`src/rtl/output_port_arbiter.sv`:
```
// Output-side arbiter for one router port: fixed time-slot round robin over the
// routing units, feeding a small FWFT buffer that drives a valid/ready link.
module output_port_arbiter #(
  parameter int NUM_IN = 4,
  parameter int DATA_W = 64,
  parameter int DEPTH  = 4
) (
  input  logic                     clk,
  input  logic                     reset,
  input  logic [NUM_IN-1:0]        req_in,
  input  logic [NUM_IN*DATA_W-1:0] packet_in,
  output logic [NUM_IN-1:0]        full_out,
  output logic [DATA_W-1:0]        out_packet,
  output logic                     out_valid,
  input  logic                     out_ready,
  output logic [$clog2(DEPTH):0]   count,
  output logic                     err_req
);

  localparam int SLOT_W = (NUM_IN > 1) ? $clog2(NUM_IN) : 1;
  localparam int PTR_W  = $clog2(DEPTH);
  localparam int CNT_W  = PTR_W + 1;
  localparam logic [SLOT_W-1:0] SLOT_LAST = SLOT_W'(NUM_IN - 1);
  localparam logic [CNT_W-1:0]  CNT_FULL  = CNT_W'(DEPTH);

  logic [SLOT_W-1:0] slot;
  logic [PTR_W-1:0]  wr_ptr;
  logic [PTR_W-1:0]  rd_ptr;
  logic [DATA_W-1:0] mem [DEPTH];
  logic              buf_full;
  logic              push;
  logic              pop;
  logic              illegal;

  // full_out depends only on registered slot/count so req can never loop back into it
  assign buf_full = (count == CNT_FULL);

  always_comb begin
    full_out = '1;
    for (int i = 0; i < NUM_IN; i++) begin
      full_out[i] = (slot != SLOT_W'(i)) || buf_full;
    end
  end

  assign push       = req_in[slot] && !buf_full;
  assign illegal    = |(req_in & full_out);
  assign out_valid  = (count != '0);
  assign pop        = out_valid && out_ready;
  assign out_packet = mem[rd_ptr];

  always_ff @(posedge clk) begin
    if (reset) begin
      slot    <= '0;
      wr_ptr  <= '0;
      rd_ptr  <= '0;
      count   <= '0;
      err_req <= 1'b0;
    end else begin
      slot <= (slot == SLOT_LAST) ? '0 : slot + 1'b1;
      if (push) wr_ptr <= wr_ptr + 1'b1;
      if (pop)  rd_ptr <= rd_ptr + 1'b1;
      case ({push, pop})
        2'b10:   count <= count + 1'b1;
        2'b01:   count <= count - 1'b1;
        default: count <= count;
      endcase
      if (illegal) err_req <= 1'b1;
    end
  end

  // Storage is not reset; contents are don't-care while out_valid is low
  always_ff @(posedge clk) begin
    if (push && !reset) mem[wr_ptr] <= packet_in[slot*DATA_W +: DATA_W];
  end

endmodule

```
`config.mk`:
```
export PLATFORM = ihp-sg13g2
export DESIGN_NAME = output_port_arbiter
export DESIGN_NICKNAME = d
export VERILOG_FILES = /design/src/rtl/output_port_arbiter.sv
export SDC_FILE = /design/constraint.sdc
export NUM_CORES = 1
export LEC_CHECK = 0
export BUFFER_PORTS_ARGS = -buffer_cell sg13g2_buf_2
export CORE_MARGIN = 20
export CORE_UTILIZATION = 53
export DETAILED_ROUTE_END_ITERATION = 10
export GPL_TIMING_DRIVEN = 1
export PLACE_DENSITY = 0.87
export SETUP_SLACK_MARGIN = 0.5
export SLEW_MARGIN = 20
export SYNTH_ARGS = -nofsm -noshare
export SYNTH_HDL_FRONTEND = slang
export SYNTH_SLANG_ARGS = --single-unit
```
`constraint.sdc`:
```
create_clock -name clk -period 1.9 [get_ports clk]
set_input_delay 0.095 -clock clk [delete_from_list [all_inputs] [get_ports clk]]
set_output_delay 0.095 -clock clk [all_outputs]
set_load 0.03 [all_outputs]
```
## Word level (Yosys, flattened, before mapping)

Memories as Yosys holds them, arrays and structs flattened. A register that Yosys moved wholly into a read port is not among the register bits.
Index checks and enable logic that the tools add are counted.

| cells by class | value |
|---|---|
| $lt $le $gt $ge | 1 |
| shift-type cells | 1 |
| equality and inequality tests | 7 |
| mux-type cells | 7 |
| add/subtract/negate cells | 5 |
| reduce and logical (&&, ||, !) cells | 14 |
| bitwise operators | 1 |

Operators with widths:

| operator | count |
|---|---|
| 256-bit by 9-bit variable part select with 64-bit output | 1 |
| 2-bit by 1-bit adder with 2-bit output (second input constant) | 3 |
| 3-bit case mux with 2 select lines | 1 |
| 4-bit AND | 1 |
| 2-bit equality test (second input constant) | 2 |
| 1-bit logical OR | 4 |
| 2-bit 2-to-1 mux | 2 |
| 2-bit != test (second input constant) | 2 |
| 2-bit nonzero test | 2 |
| 4-bit OR reduction | 1 |
| 3-bit by 1-bit adder with 3-bit output (second input constant) | 1 |
| 3-bit equality test (second input constant) | 1 |
| 1-bit logical AND | 3 |
| 2-bit by 3-bit < comparator with 1-bit output (second input constant) | 1 |
| 1-bit 2-to-1 mux | 3 |
| 3-bit nonzero test | 1 |
| 3-bit by 1-bit subtractor with 3-bit output (second input constant) | 1 |
| 1-bit binary-select mux with 2-bit select | 1 |
| 2-bit by 1-bit equality test with 1-bit output (second input constant) | 1 |
| 1-bit logical NOT | 2 |
| 2-bit by 1-bit != test with 1-bit output (second input constant) | 1 |
| 2-bit OR reduction | 1 |

| storage, ports and cells | value |
|---|---|
| register bits after elaboration | 10 |
| RAM bits | 256 |
| input bits | 263 |
| memories kept | 1 |

Memory list:

| memory | depth | width | rd ports | clocked after Yosys merged registers in | write ports | line | text |
|---|---|---|---|---|---|---|---|
| mem | 4 | 64 | 1 | 1 | 1 | 29 | `logic [DATA_W-1:0] mem [DEPTH];` |

## Longest topological paths before layout

Gate-level depths: netlist of the first run.

| logic depth | value |
|---|---|
| depth after elaboration | 6 |
| gate-level depth with buffers | 8 |
| depth with buffers taken out | 5 |

## Least setup slack after synthesis of the first run

OpenSTA, ideal clock, no wires.

| path | value |
|---|---|
| path kind | register to register |
| start | register slot[1] |
| end | register err_req |
| path slack | 0.524 ns |
| required time | 1.774 ns |
| setup time | 0.126 ns |
| arrival time | 1.250 ns |
| stages on the path, launching flop included | 7 |
| buffers on the path | 3 |
| cell sequence | dfrbpq_1 buf_8 buf_4 buf_1 nand3_1 a21oi_1 a21oi_1 |

| between the ends | value |
|---|---|
| longest elaborated chain between the ends | 4 |
| elaborated cells between the ends (all ways) | 10 |
| those cells by class | eq/ne (3); bitwise (1); reduce/logical (6) |

RTL lines:

| what | line | text |
|---|---|---|
| start: declaration | 26 | `logic [SLOT_W-1:0] slot;` |
| start signal: assignment | 59 | `slot <= (slot == SLOT_LAST) ? '0 : slot + 1'b1;` |
| 2-bit != test | 41 | `full_out[i] = (slot != SLOT_W'(i)) \|\| buf_full;` |
| 1-bit logical OR | 41 |  |
| named net full_out[3] | 12 | `output logic [NUM_IN-1:0] full_out,` |
| 4-bit AND | 46 | `assign illegal = \|(req_in & full_out);` |
| 4-bit OR reduction | 46 |  |
| end signal: assignment | 57 | `err_req <= 1'b0;` |
| end signal: assignment | 67 | `if (illegal) err_req <= 1'b1;` |
| end: declaration | 17 | `output logic err_req` |

The timed path passes the listed nets, and every way through them passes these cells.
A chain may end at the register's enable or synchronous reset.

## Final worst setup path of the first run

| path | value |
|---|---|
| start | register slot[1] |
| end | register count[2] |

| between the ends | value |
|---|---|
| longest elaborated chain between the ends | 5 |
| elaborated cells between the ends (all ways) | 7 |
| those cells by class | eq/ne (2); mux (3); reduce/logical (2) |

RTL lines:

| what | line | text |
|---|---|---|
| 1-bit binary-select mux with 2-bit select (*) | 45 | `assign push = req_in[slot] && !buf_full;` |
| 1-bit 2-to-1 mux (not written as such) (*) | 45 |  |
| 1-bit logical AND (*) | 45 |  |
| 2-bit by 1-bit equality test with 1-bit output / 2-bit equality test (equally long branches) | 62 | `case ({push, pop})` |
| 3-bit case mux with 2 select lines / 2-bit nonzero test (equally long branches) | - |  |
| end signal: assignment | 63 | `2'b10: count <= count + 1'b1;` |
| end signal: assignment | 64 | `2'b01: count <= count - 1'b1;` |
| end signal: assignment | 65 | `default: count <= count;` |
| end: declaration | 16 | `output logic [$clog2(DEPTH):0] count,` |

Mark *: on every way between the ends. The rest lies on a longest branch, timed or not. The select of a mux whose other input is x is not followed.

==> results of run 1 <==
-- per-stage QoR --
stage / hold WS, ns / setup WS [ns]
after floorplan: 0.226 / 0.524
after global placement: 0.301 / 0.264
after detailed placement: 0.302 / 0.191
after CTS: 0.0126 / 0.487
after global routing: 0.0374 / 0.466
final: 0.0452 / 0.529
-- state kept, by name, indices dropped and copies added, names as in the netlist, named ones only --
name and flops:
rd_ptr 2, mem 256, wr_ptr 2, count 3, slot 2, err_req 1
-- worst min path at each step --
stage                     end
finish                err_req
global placement      err_req
CTS                   err_req
global route          err_req
detailed placement  wr_ptr[0]
floorplan           wr_ptr[1]
-- worst register-to-register path, stage delays in order, from the launching register on --
cell and delay (ns):
dfrbpq_2 0.20, mux4_1 0.23, buf_1 0.08, buf_1 0.06, buf_1 0.06, buf_1 0.11
nand3b_1 0.22, and2_1 0.14, nor4_1 0.12
-- final cells by class --
cell class                 instances  area, µm²  share of cell area
tie                              268       1950              0.0612
clock inverter                     1       10.9            0.000343
inverter                           5       29.0            0.000914
sequential                       268      13100               0.414
multi-input combinational        442      10100               0.319
timing repair buffer             453       4490               0.141
clock buffer                      49       2030              0.0638
-- logic make-up after synthesis --
| logic type | after synthesis | synth area share |
|---|---|---|
| other | 1 | 0.000300 |
| and+or+nand+nor | 40 | 0.0146 |
| DFF | 268 | 0.543 |
| muxes | 387 | 0.397 |
| buffers and inverters | 67 | 0.0387 |
| AOI/OAI and AO/OA | 11 | 0.00435 |
| xor gates and xnor gates | 4 | 0.00240 |
-- repair_timing --
item | in CTS | in global routing
pin swaps | 3 | 3
hold buffers | 1 | 0
gates resized for setup | 33 | 55
endpoints found under the setup margin | 317 | 253
setup buffers | 11 | 4
endpoints found under the hold margin | 3 | 0
-- cells in the mapped netlist --
| master | number |
|---|---|
| inv_1 | 5 |
| buf_4 | 2 |
| or2_1 | 2 |
| nor2_1 | 13 |
| nor4_1 | 2 |
| buf_8 | 27 |
| nand2_1 | 9 |
| nand3b_1 | 2 |
| and2_1 | 3 |
| nor3_1 | 1 |
| nand4_1 | 1 |
| nand2_2 | 1 |
| nand3_1 | 3 |
| xor2_1 | 2 |
| dfrbpq_1 | 268 |
| nor3_2 | 2 |
| a221oi_1 | 1 |
| tiehi | 1 |
| o21ai_1 | 4 |
| buf_2 | 2 |
| mux4_1 | 129 |
| mux2_1 | 258 |
| buf_1 | 31 |
| xnor2_1 | 2 |
| nand2b_1 | 1 |
| a21oi_1 | 6 |
-- power by group through the flow --
| stage | Clock [mW] | Combinational [mW] | Sequential (mW) |
|---|---|---|---|
| global placement | 0 | 4.66 | 11.9 |
| global route | 5.32 | 5.16 | 12.1 |
| finish | 5.09 | 4.83 | 11.9 |
| CTS | 5.12 | 4.83 | 11.9 |
| detailed placement | 0 | 4.74 | 12.0 |
| floorplan | 0 | 3.54 | 11.6 |
-- layout by cell type, fill, tap and decap left out, drive strengths merged --
cell type	instances
a21oi	6
a221oi	1
and2	3
buf	501
dfrbpq	268
dlygate4sd3	1
inv	6
mux2	258
mux4	129
nand2	10
nand2b	1
nand3	3
nand3b	2
nand4	1
nor2	13
nor3	3
nor4	2
o21ai	4
or2	2
tiehi	268
xnor2	2
xor2	2
-- per-layer routing --
metal   up-vias  routed length, µm
Metal2     3885              28700
Metal1     4509                  -
Metal5        -                  0
Metal3       92              21400
Metal4        0                751
==> out/metrics.yaml, run 1 <==
sta:
  finalMaxSlewViolations: 0
  rsz0062_at_grt: "yes"
  fin_crit_sh: 0.722
  worst_pin_slew_ns: 0.283
  timing.fmax_ghz: 0.729
  hold_viol: 0
  drv_fanout: 0
  period_minus_slack_ns: 1.37
  tns_ns: 0
  clock_skew_ns: 0.00563
  timing.slew.headroom: 0.887
  setup_viol: 0
power:
  combPwrFrac: 0.221
  p_per_area_mw_per_mm2: 687
  clock_power_share: 0.233
  ir_drop_mv: 8.74
  power_frac_seq: 0.546
  switching_share: 0.213
  intPower_mw: 17.2
  power_mw: 21.8
  p_switching_mw: 4.65
  leakage_nw: 1060
floorplanning:
  start_util: 0.546
  core_mm2: 0.0443
  die_w_um: 254
  row_count: 55
  n_tap_cell: 0
  io_pins: 336
  die_area_mm2: 0.0643
  die_h_um: 254
global_route:
  metal4_usage: 0.000805
  busiest_layer: "Metal2"
  grt_pass1_wl_um: 75300
  grt_pass1_vias: 9611
  grtUsagemetal2: 0.261
  grt_usage: 0.102
  antenna_found_initial: 0
  grt_util_metal3: 0.156
  grt_max_degree: 9
  globalRouteOverflowTotal: 0
placed_design:
  gp_congestion: 0.614
  post-place-cells: 1420
  numPortBuffers: 335
  hpwl_um: 39900
  placed_area_mm2: 0.0292
synthesis:
  ys_seq_area_frac: 0.543
  ys_top_cells_by_area: "dfrbpq_1 54%, mux4_1 20%, mux2_1 19%"
  syn_area_mm2: 0.0242
  synth.distinct_cells: 26
  synth_cells: 778
  yosysWarnings: 1
  yosys.area.top_type: "dfrbpq_1"
  synth_top_area_share: 0.543
  synth-seq-cells: 268
  syn-mean-instance-area_um2: 31.1
clocking:
  cts_max_level: 3
  cts_tree: "done"
  root_buffer: "buf_8"
  clkSlewWorstSetupHoldPaths_ns: 0.03
  cts_buffers: 43
  numClockSinks: 268
  cts_buffer_depth: 3
  clk_latency_ns: 0.30
critical_path:
  arrival_ns: 1.53
  r2r-end: "count[2]"
  critPathLaunchType: "register"
  reg2reg_from: "slot[1]"
  crit_family: "simple AND/OR/NAND/NOR gates"
  r2r_cells: 8
  critical_path_required_ns: 2.06
  crit_chain: "mux4_1 -> buf_1 -> buf_1 -> buf_1 -> buf_1 -> nand3b_1 -> and2_1 -> nor4_1"
  worstSetupStartpoint: "slot[1]"
  worstSetupEndpoint: "count[2]"
  reg2reg_slack_ns: 0.53
  worst-path-buf-inv: 4
  worstSetupPathType: "reg2reg"
  cp_slowest_stage_delay_ns: 0.23
  crit_fanout: 5
  cp_common_cell: "buf_1"
  slowest_stage: "mux4_1"
  cp.depth: 8
  cp-end-kind: "register"
finish:
  nFillCells: 1773
  synthToLayoutAreaGrowth_pct: 31.3
  finalInstanceArea_mm2: 0.0318
  postLayoutCoreUtil: 0.717
  antenna_cells: 0
  layout-drive-gt1-share: 0.316
  finalNonFillerCells: 1486
  finalNetCount: 1744
job:
  maxCapViolCount: 0
min_path:
  hold_path_class: "in2reg"
  holdPathStages: 3
  hold_start: "req_in[1]"
detailed_routing:
  drt-wirelength-per-cell_um: 34.3
  routed_wirelength_um: 50900
  via_per_inst: 5.71
  vias: 8486
  detail-route-antenna-nets: 0
  drc: 0
  drtIter0Drc: 335
  drt_pass1_iterations: 4
status:
  status: "completed"
(Power assumes the default switching activity.)
==> run 2: changes to the inputs <==
- ABC_AREA: default -> 1
- CORE_UTILIZATION: 53 -> 50
- PLACE_DENSITY: 0.87 -> 0.86
- clock period: 1.9 -> 1.12 ns (I/O delays scaled with it)
==> run 2 against run 1 <==
  * Global-route usage rose by 4.6 points
  * Hold slack improved by 0.028 ns
  * The run now ends with setup timing unresolved
  * Area after synthesis rose by 2.4%
  * Register-to-register slack worse by 0.96 ns
  * Highest routed layer is now Metal5
==> out/metrics.yaml, run 2 <==
status:
  status: "finished with violations"
  violations: "setup timing"
clocking:
  root_buffer: "buf_8"
  cts_buffers: 43
  numClockSinks: 268
  clkSlewWorstSetupHoldPaths_ns: 0.03
  cts_buffer_depth: 3
  cts_tree: "done"
  cts_hold_buf: 0
  cts_max_level: 3
  clk_latency_ns: 0.31
critical_path:
  cp-end-kind: "register"
  critPathLaunchType: "register"
  critical_path_required_ns: 1.26
  arrival_ns: 1.69
  crit_fanout: 8
  worst-path-buf-inv: 5
  crit_chain: "inv_4 -> nand3_1 -> nand2_2 -> nor2_2 -> nor2b_2 -> nand4_1 -> buf_1 -> buf_8 -> buf_16 -> buf_16 -> o21ai_1"
  cp_common_cell: "buf_16"
  crit_family: "simple AND/OR/NAND/NOR gates"
  slowest_stage: "dfrbpq_2"
  cp_slowest_stage_delay_ns: 0.22
  worstSetupPathType: "reg2reg"
global_route:
  grt_usage: 0.148
  busiest_layer: "Metal2"
  grt_pass1_wl_um: 118000
  grt_max_degree: 9
  grtUsagemetal2: 0.384
  grt_pass1_vias: 15000
  antenna_found_initial: 0
  grt_util_metal3: 0.208
  globalRouteOverflowTotal: 0
  metal4_usage: 0.0213
finish:
  antenna_cells: 0
  layout-drive-gt1-share: 0.450
  finalNetCount: 2665
  synthToLayoutAreaGrowth_pct: 69.2
  largest_reg_flops: 256
  finalNonFillerCells: 2407
  finalInstanceArea_mm2: 0.0419
  top_regs: "mem (256), count (3)"
  mostFrequentLayoutCells: "348 x buf_2, 268 x tiehi, 260 x nand2_2, 260 x dfrbpq_1, 256 x o21ai_1"
  layout_commonest_cell: "buf_2"
  largest-register: "mem"
placed_design:
  numPortBuffers: 335
  hpwl_um: 50800
  placed_area_mm2: 0.0316
  gp_congestion: 0.628
  post-place-cells: 2248
  post-place-ws_ns: -0.390
power:
  power_mw: 45.3
  ir_drop_mv: 29.3
  leakage_nw: 984
  p_per_area_mw_per_mm2: 1080
floorplanning:
  io_pins: 336
  die_w_um: 263
  core_mm2: 0.0487
  n_tap_cell: 0
  die_h_um: 263
  start_util: 0.508
  die_area_mm2: 0.0689
  row_count: 58
synthesis:
  synth_compound_area_frac: 0.228
  synth_cells: 1584
  ys_seq_area_frac: 0.530
  yosysWarnings: 1
  synth-seq-cells: 268
  ys.flop_type: "dfrbpq_1"
  synth_top_area_share: 0.530
  yosys.area.top_type: "dfrbpq_1"
  synth-xor-area-share: 0
  synth_common_cells: "413 x nand2_1, 268 x dfrbpq_1, 256 x o21ai_1"
  synth_comb_area_leader: "compound AO/OA/AOI/OAI gates"
  syn-mean-instance-area_um2: 15.6
  synth.distinct_cells: 22
  ys_top_cells_by_area: "dfrbpq_1 53%, nand2_1 12%, o21ai_1 9.4%"
  synthMostInstantiatedCell: "nand2_1"
  synthSimpleGateAreaFrac: 0.158
  muxShareOfSynthArea: 0
  syn_area_mm2: 0.0248
detailed_routing:
  drt-wirelength-per-cell_um: 38.6
  drtIter0Drc: 1802
  via_per_inst: 6.90
  drt_pass1_iterations: 5
  dr_wl_metal4_um: 11800
  drc: 0
  detail-route-antenna-nets: 0
  wirelength_metal2_um: 45600
  routed_wirelength_um: 92800
  vias: 16600
  wl_metal3_um: 35300
sta:
  hold_viol: 0
  period_minus_slack_ns: 1.55
  finalMaxSlewViolations: 0
  whs_ns: 0.0735
  setup_viol: 331
  drv_fanout: 0
  worst_pin_slew_ns: 0.280
  timing.slew.headroom: 0.888
  rsz0062_at_grt: "yes"
  fin_crit_sh: 1.38
  fin_ws_ns: -0.431
  timing.fmax_ghz: 0.645
  clock_skew_ns: 0.0140
min_path:
  hold_path_class: "in2reg"
job:
  maxCapViolCount: 0
-- run 2: cell types whose count changed after synthesis, moves of 17 or more --
cell,change
and2_1,+62
mux2_1,-258
a21oi_1,+130
o21ai_1,+252
a22oi_1,+192
buf_8,-17
buf_4,+45
nand2_1,+404
buf_1,+99
mux4_1,-129
-- run 2: per-layer routing --
metal	share of wire	vias to the layer above
Metal5	0.00052	-
Metal2	0.49	8057
Metal1	-	7055
Metal3	0.38	1465
Metal4	0.13	22
-- run 2: path summary, 6_finish.rpt --
kind,from,to,slack (ns),cells after the start
min,req_in[1],err_req,0.07,4
min reg2reg,mem[1][15],mem[1][15],0.29,2
max,slot[0],mem[1][60],-0.43,11
max reg2reg,slot[0],mem[1][60],-0.43,11
-- run 2: power breakdown --
group	internal, mW	total [mW]	switching (mW)
sequential	18.3	20.7	2.35
combinational	7.56	15.6	8.05
clock	5.77	9.01	3.24
-- run 2: cell families after synthesis --
family | Yosys count
AO/OA/AOI/OAI | 584
buffers and inverters | 218
flip-flops | 268
other | 1
AND/OR/NAND/NOR | 513
-- run 2: area by class of cell --
| class | instances | area [µm²] |
|---|---|---|
| Multi-Input combinational cell | 1097 | 11100 |
| Clock inverter | 1 | 10.9 |
| Tie cell | 268 | 1950 |
| Inverter | 20 | 180 |
| Fill cell | 1306 | 6840 |
| Timing Repair Buffer | 704 | 13500 |
| Sequential cell | 268 | 13100 |
| Clock buffer | 49 | 2030 |
-- run 2: timing repair --
| item | in CTS | in global routing |
|---|---|---|
| endpoints found under the hold margin | 0 | 0 |
| pin swaps | 142 | 72 |
| resized for setup | 553 | 254 |
| setup endpoints to repair | 341 | 341 |
| cloned | 0 | 0 |
| setup buffers | 71 | 38 |
-- run 2: through the flow --
step,util,TNS (ns)
after global placement,0.649,-42.49
after global routing,0.860,-121.40
final,0.860,-90.77
after detailed placement,0.649,-67.02
after floorplan,-,-6.23
after CTS,0.810,-53.57
-- run 2: worst register-to-register path, stage by stage, from the launching register on --
cell      delay, ns
dfrbpq_2       0.22
inv_4          0.04
nand3_1        0.13
nand2_2        0.07
nor2_2         0.07
nor2b_2        0.10
nand4_1        0.18
buf_1          0.12
buf_8          0.11
buf_16         0.10
buf_16         0.09
o21ai_1        0.15
==> run 3: changes to the inputs <==
- SKIP_LAST_GASP: default -> 1
==> run 3 against run 2 <==
  * The run still ends with setup timing unresolved
  * Clock skew hardly changed
  * Clock-buffer cell count stayed put
  * Total power is 1.8% lower
  * First-iteration DRC count is 0.94% higher
  * Cell count is 0.50% lower
  * Die area stayed put
  * Hold slack better by 0.031 ns
  * Non-clock buffer count is 12 lower
  * Combinational power is 4% lower
  * Clock power is 0.6% lower
  * Cell area is 0.84% lower
  * Critical path type unchanged
  * Highest routed layer unchanged
==> out/metrics.yaml, run 3 (synthesized netlist as in run 2, its figures left out) <==
placed_design:
  numPortBuffers: 335
  gp_congestion: 0.628
  placed_area_mm2: 0.0316
  post-place-ws_ns: -0.390
  hpwl_um: 50800
  post-place-cells: 2248
floorplanning:
  n_tap_cell: 0
  die_w_um: 263
  start_util: 0.508
  core_mm2: 0.0487
  die_area_mm2: 0.0689
  die_h_um: 263
  io_pins: 336
  row_count: 58
sta:
  rsz0062_at_grt: "yes"
  timing.slew.headroom: 0.881
  drv_fanout: 0
  timing.fmax_ghz: 0.628
  clock_skew_ns: 0.0136
  finalMaxSlewViolations: 0
  hold_viol: 0
  setup_viol: 331
  fin_crit_sh: 1.42
  whs_ns: 0.104
  fin_ws_ns: -0.473
  worst_pin_slew_ns: 0.298
  period_minus_slack_ns: 1.59
finish:
  finalNonFillerCells: 2395
  synthToLayoutAreaGrowth_pct: 67.7
  top_regs: "mem (256), count (3)"
  mostFrequentLayoutCells: "345 x buf_2, 268 x tiehi, 261 x dfrbpq_1, 256 x o21ai_1, 242 x nand2_2"
  largest_reg_flops: 256
  layout-drive-gt1-share: 0.439
  antenna_cells: 0
  finalNetCount: 2653
  layout_commonest_cell: "buf_2"
  finalInstanceArea_mm2: 0.0415
  largest-register: "mem"
detailed_routing:
  vias: 16400
  routed_wirelength_um: 90700
  drtIter0Drc: 1819
  via_per_inst: 6.83
  drc: 0
  drt_pass1_iterations: 5
  detail-route-antenna-nets: 0
  drt-wirelength-per-cell_um: 37.9
power:
  power_frac_seq: 0.464
  p_per_area_mw_per_mm2: 1070
  combPwrFrac: 0.335
  p_switching_mw: 13.3
  clock_power_share: 0.201
  switching_share: 0.298
  intPower_mw: 31.3
  ir_drop_mv: 25.6
  leakage_nw: 1000
clocking:
  cts_buffer_depth: 3
  cts_hold_buf: 0
  cts_buffers: 43
  cts_max_level: 3
  clkSlewWorstSetupHoldPaths_ns: 0.03
  numClockSinks: 268
  root_buffer: "buf_8"
  cts_tree: "done"
  clk_latency_ns: 0.31
global_route:
  grt_pass1_vias: 15000
  antenna_found_initial: 0
  grt_max_degree: 9
  grt_pass1_wl_um: 116000
  globalRouteOverflowTotal: 0
  grt_usage: 0.146
critical_path:
  cp-end-kind: "register"
  worstSetupPathType: "reg2reg"
  reg2reg_slack_ns: -0.47
  arrival_ns: 1.74
  critPathLaunchType: "register"
  critical_path_required_ns: 1.27
  crit_fanout: 8
min_path:
  hold_path_class: "in2reg"
status:
  status: "finished with violations"
  violations: "setup timing"
job:
  maxCapViolCount: 0
## run 3: cell count changes in the layout (fill, tap and decap cells not counted), moves of 4 or more
| cell | before | now |
|---|---|---|
| nand2_1 | 154 | 172 |
| a21oi_1 | 45 | 41 |
| and2_1 | 52 | 60 |
| buf_16 | 195 | 189 |
| buf_8 | 105 | 109 |
| and2_2 | 13 | 5 |
| buf_4 | 40 | 36 |
| a21oi_2 | 91 | 95 |
| nand2_2 | 260 | 242 |
## run 3: layout make-up
cell class	count	area (µm²)
Timing Repair Buffer	692	13200
Sequential cell	268	13100
Multi-Input combinational cell	1097	11000
Fill cell	1302	7190
Clock buffer	49	2030
Tie cell	268	1950
Inverter	20	180
Clock inverter	1	10.9
## run 3: timing repair
item                                    CTS  global route
endpoints found under the hold margin     0             0
setup buffers                            71            26
endpoints found under the setup margin  341           341
gates resized for setup                 542           230
pin swaps                               142            68
## run 3: power by group through the flow
stage / clock network, mW / logic (mW) / registers [mW]
2_1_floorplan: 0 / 7.14 / 19.5
3_3_place_gp: 0 / 9.26 / 19.8
3_5_place_dp: 0 / 9.62 / 20.0
4_1_cts: 8.71 / 12.6 / 20.1
5_1_grt: 9.23 / 15.7 / 20.8
6_report: 8.96 / 14.9 / 20.6
## run 3: metrics by stage
step	power, mW	TNS [ns]	util
after floorplan	26.6	-6.23	-
after global placement	29.1	-42.49	0.649
after detailed placement	29.6	-67.02	0.649
after CTS	41.5	-53.73	0.809
after global routing	45.7	-142.82	0.852
final	44.5	-103.45	0.852
## run 3: final timing paths
kind                                 start  cells past startpoint    endpoint
worst min register to register  mem[2][38]                      2  mem[2][38]
worst max register to register     slot[0]                     11  mem[0][25]
worst min-delay path             out_ready                      5    register
worst max-delay path               slot[0]                     11  mem[0][25]
## run 3: worst max-delay path, cell delays in order (launching register included)
cell      delay [ns]
dfrbpq_2        0.23
inv_4           0.05
nand3_1         0.16
nand2_2         0.08
nor2_2          0.07
nor2b_2         0.11
buf_2           0.12
nand4_1         0.13
buf_2           0.16
buf_16          0.10
buf_16          0.08
o21ai_1         0.14
## run 3: routing by layer
| metal | global-route usage | up-vias | routed length (µm) |
|---|---|---|---|
| Metal5 | 0 | - | 132 |
| Metal2 | 0.378 | 7955 | 45200 |
| Metal3 | 0.208 | 1369 | 34600 |
| Metal1 | - | 7027 | - |
| Metal4 | 0.0202 | 15 | 10800 |
